<file path="config.mk">
export PLATFORM = asap7
export DESIGN_NAME = generate_instruction
export DESIGN_NICKNAME = d
export VERILOG_FILES = /design/src/rtl/generate_instruction.sv
export SDC_FILE = /design/constraint.sdc
export NUM_CORES = 2
export LEC_CHECK = 0
export BUFFER_PORTS_ARGS = -buffer_cell BUFx2_ASAP7_75t_R
export CAP_MARGIN = 15
export CORE_MARGIN = 2.5
export CORE_UTILIZATION = 55
export CORNER = WC
export DETAILED_ROUTE_END_ITERATION = 7
export HOLD_SLACK_MARGIN = 8.0
export PLACE_DENSITY = 0.73
export SETUP_SLACK_MARGIN = 10.0
export SLEW_MARGIN = 40
export SYNTH_ARGS = -nofsm -noshare
export SYNTH_HDL_FRONTEND = slang
export SYNTH_SLANG_ARGS = --single-unit
</file>
<file path="constraint.sdc">
# times in ps, capacitances in fF
create_clock -name clk -period 912 [get_ports clk]
set_input_delay 91.2 -clock clk [delete_from_list [all_inputs] [get_ports clk]]
set_output_delay 91.2 -clock clk [all_outputs]
set_load 1 [all_outputs]
</file>
<file path="src/rtl/generate_instruction.sv">
// DDR4 FCFS command generator: issues NOP/PRE/ACT/RD/WR for the FIFO head request.
// Latency: command/pop are combinational (Mealy) from registered bank state; state updates at the next edge.
// Backpressure: waits with NOP until the bank's timing countdowns allow; pops only with the completing RD/WR.
module generate_instruction #(
    parameter int T_RCD   = 4,
    parameter int T_RP    = 4,
    parameter int T_RAS   = 10,
    parameter int T_RTP   = 3,
    parameter int T_WR    = 5,
    parameter int T_RRD_S = 2,
    parameter int T_RRD_L = 3,
    parameter int T_CCD_S = 2,
    parameter int T_CCD_L = 3,
    parameter int T_RTW   = 4,
    parameter int T_WTR   = 3
) (
    input  logic        clk,
    input  logic        reset,
    input  logic [31:0] address,
    input  logic        r_w,
    input  logic [31:0] write_data,
    input  logic        fifo_empty,
    output logic        pop,
    output logic [2:0]  command
);

    typedef enum logic [2:0] {
        CMD_NOP = 3'd0,
        CMD_PRE = 3'd1,
        CMD_ACT = 3'd2,
        CMD_RD  = 3'd3,
        CMD_WR  = 3'd4
    } cmd_e;

    typedef struct packed {
        logic        is_open;
        logic [13:0] open_row;
        logic [5:0]  t_can_pre;
        logic [5:0]  t_can_act;
        logic [5:0]  t_can_rd;
        logic [5:0]  t_can_wr;
    } bank_t;

    // A constraint of N cycles loads N-1 so the dependent command is legal in cycle k+N.
    localparam logic [5:0] L_RCD   = 6'(T_RCD - 1);
    localparam logic [5:0] L_RP    = 6'(T_RP - 1);
    localparam logic [5:0] L_RAS   = 6'(T_RAS - 1);
    localparam logic [5:0] L_RTP   = 6'(T_RTP - 1);
    localparam logic [5:0] L_WR    = 6'(T_WR - 1);
    localparam logic [5:0] L_RRD_S = 6'(T_RRD_S - 1);
    localparam logic [5:0] L_RRD_L = 6'(T_RRD_L - 1);
    localparam logic [5:0] L_CCD_S = 6'(T_CCD_S - 1);
    localparam logic [5:0] L_CCD_L = 6'(T_CCD_L - 1);
    localparam logic [5:0] L_RTW   = 6'(T_RTW - 1);
    localparam logic [5:0] L_WTR   = 6'(T_WTR - 1);

    bank_t bank_info [0:15];
    bank_t bank_next [0:15];

    logic [13:0] req_row;
    logic [1:0]  req_bg;
    logic [3:0]  req_bank;
    bank_t       head;
    cmd_e        cmd;

    // Column, write data and spare address bits do not affect command selection.
    logic unused_bits;
    assign unused_bits = ^{write_data, address[31:30], address[11:0]};

    assign req_row  = address[29:16];
    assign req_bg   = address[15:14];
    assign req_bank = address[15:12];
    assign head     = bank_info[req_bank];
    assign command  = cmd;

    // Saturating decrement, then take the larger of that and any new load.
    function automatic logic [5:0] dec_max(input logic [5:0] cnt, input logic [5:0] load);
        logic [5:0] d;
        d = (cnt == 6'd0) ? 6'd0 : cnt - 6'd1;
        return (d > load) ? d : load;
    endfunction

    // Pick the single command for the head request from its bank's state.
    always_comb begin
        cmd = CMD_NOP;
        pop = 1'b0;
        if (!reset && !fifo_empty) begin
            if (!head.is_open) begin
                if (head.t_can_act == 6'd0) cmd = CMD_ACT;
            end else if (head.open_row != req_row) begin
                if (head.t_can_pre == 6'd0) cmd = CMD_PRE;
            end else if (!r_w) begin
                if (head.t_can_rd == 6'd0) begin
                    cmd = CMD_RD;
                    pop = 1'b1;
                end
            end else begin
                if (head.t_can_wr == 6'd0) begin
                    cmd = CMD_WR;
                    pop = 1'b1;
                end
            end
        end
    end

    // Next bank state: apply the issued command's row effect and timing loads to every bank.
    always_comb begin
        logic [3:0] idx;
        logic       same_bank;
        logic       same_bg;
        logic [5:0] ld_pre;
        logic [5:0] ld_act;
        logic [5:0] ld_rd;
        logic [5:0] ld_wr;
        bank_t      nxt;
        for (int i = 0; i < 16; i++) begin
            idx       = 4'(i);
            same_bank = (idx == req_bank);
            same_bg   = (idx[3:2] == req_bg);
            ld_pre    = 6'd0;
            ld_act    = 6'd0;
            ld_rd     = 6'd0;
            ld_wr     = 6'd0;
            nxt       = bank_info[i];
            case (cmd)
                CMD_ACT: begin
                    if (same_bank) begin
                        nxt.is_open  = 1'b1;
                        nxt.open_row = req_row;
                        ld_rd        = L_RCD;
                        ld_wr        = L_RCD;
                        ld_pre       = L_RAS;
                    end else begin
                        ld_act = same_bg ? L_RRD_L : L_RRD_S;
                    end
                end
                CMD_PRE: begin
                    if (same_bank) begin
                        nxt.is_open = 1'b0;
                        ld_act      = L_RP;
                    end
                end
                CMD_RD: begin
                    if (same_bank) ld_pre = L_RTP;
                    ld_rd = same_bg ? L_CCD_L : L_CCD_S;
                    ld_wr = L_RTW;
                end
                CMD_WR: begin
                    if (same_bank) ld_pre = L_WR;
                    ld_wr = same_bg ? L_CCD_L : L_CCD_S;
                    ld_rd = L_WTR;
                end
                default: ;
            endcase
            nxt.t_can_pre = dec_max(bank_info[i].t_can_pre, ld_pre);
            nxt.t_can_act = dec_max(bank_info[i].t_can_act, ld_act);
            nxt.t_can_rd  = dec_max(bank_info[i].t_can_rd, ld_rd);
            nxt.t_can_wr  = dec_max(bank_info[i].t_can_wr, ld_wr);
            bank_next[i]  = nxt;
        end
    end

    // Bank state register; reset closes every bank and clears all countdowns.
    always_ff @(posedge clk) begin
        for (int i = 0; i < 16; i++) begin
            if (reset) bank_info[i] <= '0;
            else       bank_info[i] <= bank_next[i];
        end
    end

endmodule

</file>
==> results.md <==
- Setup crit end kind: output pin
- CTS Buf Count: 38
- Critical-path top delay cell: DFFHQNx1
- TritonCTS clock tree: built
- CP delay by family, top: compound AO/OA/AOI/OAI gates
- # clock sinks: 624
- Internal power: approximately 1900 uW
- Slew @ Worst Pin: roughly 180 ps
- Clock transition at path regs: 23 ps
- Reg2Reg Launch Point: bank_info[13][13]
- HP Class: in2reg
- Max clock buf depth: 3
- Clock share of power: between 10% and 20%
- Worst Path Buf+Inv: 3
- Root Driver: BUFx8
- Power Dens Cells: roughly 5000 mW/mm^2
- Crit path kind: reg2out
- Unrepaired setup endpoints after global routing: no
- DRT Wirelength: ~15,000 um
- Via-per-instance ratio: between 8 and 9
- Seq pwr share: a little under a third
- First-pass GRT wire length: approximately 22,000 um
- Final setup violation count: 0
- CP Cell Sequence: AND4x2, AND3x1, INVx1, AO222x2, AO221x1, AO21x1, NOR2x1, BUFx3, OA211x2, BUFx2
- Wire per inst: ~2.8 um
- Detail Route Antenna Nets: 0
- Crit. Startpoint: bank_info[4][6]
- Final Max Tran Viols: 0
- Setup crit end: pop
- Post-Syn Nets: roughly 5,200
- Max reg flops: 624
- Final HPWL DP: about 10,000 um
- FILL cells: between 5,000 and 6,000
- Fmax: approximately 1100 MHz
- Top FF cell, synth: DFFHQNx1
- Reg with most FFs: bank_info
- Top-area cell type share of the netlist area: between 20 and 30%
- Multi-input logic area: 357 sq um
- Final net count: a little under 5,000
- Core Rows: about 120
- Detailed-route via count: roughly 46,000
- TNS Setup: 0 ps
- Most frequent cell after synthesis: DFFHQNx1
- Sw frac: between 30% and 40%
- Maxcap violations: 0
- Wire length on M3: approximately 7300 um
- Router iterations before antenna repair: 6
- FF+latch area: approximately 180 sq um
- Synthesized instance count: just over 5,000
- Htree depth: 2
- #FFs+latches synth: about 620
- M2 wire length: approximately 5200 um
- CP Depth: 10
- FF-to-FF End: bank_info[4][30]
- Comb power frac: around half
- Io pins: just over 70
- Grt total ovfl: 0
- Drt initial violations: 1,204
- Worst r2r path cells: 11
- Vias in the first global route: 39,200
- GP Congestion: between 0.6 and 0.7
- Die height: 38.2 um
- WL M4: around 1900 um
- Crit path time final: between 800 and 900 ps
- Maximum VDD drop: roughly 1700 uV
- Syn avg cell area: 0.118 sq um
- Slew HR: 43.9%
- Final Instance Area: ~610 sq um
- Commonest cells post-synth: 624 x DFFHQNx1, 540 x BUFx2, 529 x NAND2x1
- Mapped cell area: ~610 sq um
- Placed inst area: roughly 590 sq um
- Area Growth Syn to Fin: 1.04%
- Post-synth ARST share: 0%
- Port Buffers: 25
- Drt drc: 0
- Critical Path RT: between 800 and 900 ps
- Biggest regs: bank_info x624
- Crit share post-route: 96.0%
- P_sw: 1120 uW
- Unique masters post-synth: 50
- Max Clock Skew: approximately 17 ps
- CP max stage delay: approximately 110 ps
- Die width: about 38 um
- Largest net degree at the start of global routing: around 120
- Ratio of cells with drive above 1 in the final layout: approximately a third
- LEAKAGE: between 7 and 8 uW
- N_diodes: 0
- Post-synthesis sequential area ratio: about 30%
- Clock Latency Late Sink: about 150 ps
- Synth warn: 1
- GRT Util Overall: a little under an eighth
- Worst EP arrival: a little under 800 ps
- Initial Util: around 56%
- Full die area: 0.00146 sq mm
- WHS: roughly 21 ps
- Max Fanout on Critical Path: 13
- Synth area leaders: DFFHQNx1 30%, OA211x2 9.8%, NAND2x1 7.6%
- Status: complete, no violations
- Flop2flop setup slack: between 90 and 100 ps
- Hold Fails Final Rpt: 0
- Core Area: approximately 0.0011 sq mm
- Area leader, netlist: DFFHQNx1
- Critical Path Source Type: flop
## through the flow
step	cells	utilization [%]	setup WS, ps	total power, uW
floorplan	5133	-	104	2360
global placement	5075	54.0	-1.04	2480
detailed placement	5083	54.2	-2.99	2500
CTS	5156	55.8	7.81	3010
global route	5190	56.1	11.7	3130
finish	5190	56.1	36.6	3040
## repair_timing
| item | 4_1_cts | 5_1_grt |
|---|---|---|
| setup buffers | 2 | 26 |
| endpoints found under the hold margin | 18 | 0 |
| gates resized for setup | 5 | 7 |
| hold buffers | 2 | 0 |
| setup endpoints to repair | 2 | 4 |
| pin swaps | 0 | 0 |
## area by class of cell
cell class,count,area share [%]
flip-flops and latches,624,29.7
clock buffers,62,2.56
inverters,441,3.18
repair buffers,300,4.64
multi-input cells,3450,58.3
well taps,306,1.46
clock inverters,7,0.197
## layer usage
metal  global-route usage (%)  part of all wire (%)
M6                          0                 0.068
M7                    0.00377                     0
M4                       2.11                    13
M2                       27.4                    35
M5                       1.80                   2.0
M3                       24.2                    50
## power by group through the flow
stage	registers [uW]	logic [uW]	clock network [uW]
2_1_floorplan	949	1410	0
3_3_place_gp	978	1500	0
3_5_place_dp	979	1520	0
4_1_cts	956	1530	525
5_1_grt	963	1620	543
6_report	955	1560	523
## cell usage in the layout (no fill, tap or decap), types with 9 or more instances in the layout
master      n
OR3x1     111
AO32x1     28
INVx1     436
AO21x1    453
OR2x2      75
OA33x2     26
AO221x1    36
AOI211x1   50
XNOR2x2    64
AO31x2     19
AND4x1     86
AND5x1     25
NOR3x1     20
OA31x2     10
AO22x1     11
DFFHQNx1  623
OA211x2   509
BUFx16f    38
OA21x2    218
NOR2x1    200
AOI21x1   112
BUFx6f     43
AND2x2    219
OR4x1      55
AND3x1    366
NAND2x1   528
OR5x1       9
NAND3x1    20
BUFx2     196
XOR2x2     43
OAI21x1   100
BUFx3      37
BUFx5      21
## worst min-delay path by stage
| stage | endpoint | slack (ps) | cells after the start | from |
|---|---|---|---|---|
| 2_1_floorplan | bank_info[0][11] | 80 | 1 | bank_info[0][11] |
| 3_3_place_gp | bank_info[6][17] | 83 | 1 | bank_info[6][17] |
| 5_1_grt | bank_info[8][32] | 10 | 2 | address[24] |
| 4_1_cts | bank_info[8][32] | 9 | 2 | address[24] |
| 3_5_place_dp | bank_info[6][17] | 83 | 1 | bank_info[6][17] |
| 6_report | bank_info[9][32] | 21 | 2 | address[24] |
## cell families (layout without fill, tap and decap cells)
family	count (synthesis)	after routing	synth area share, %
compound gates	1610	1610	29.9
flops	624	624	30.0
buf+inv	1059	810	11.2
simple gates	1731	1731	26.0
fa+ha+maj	2	2	0.0433
xor+xnor	107	107	2.83
Power figures use the tool's default switching activity.
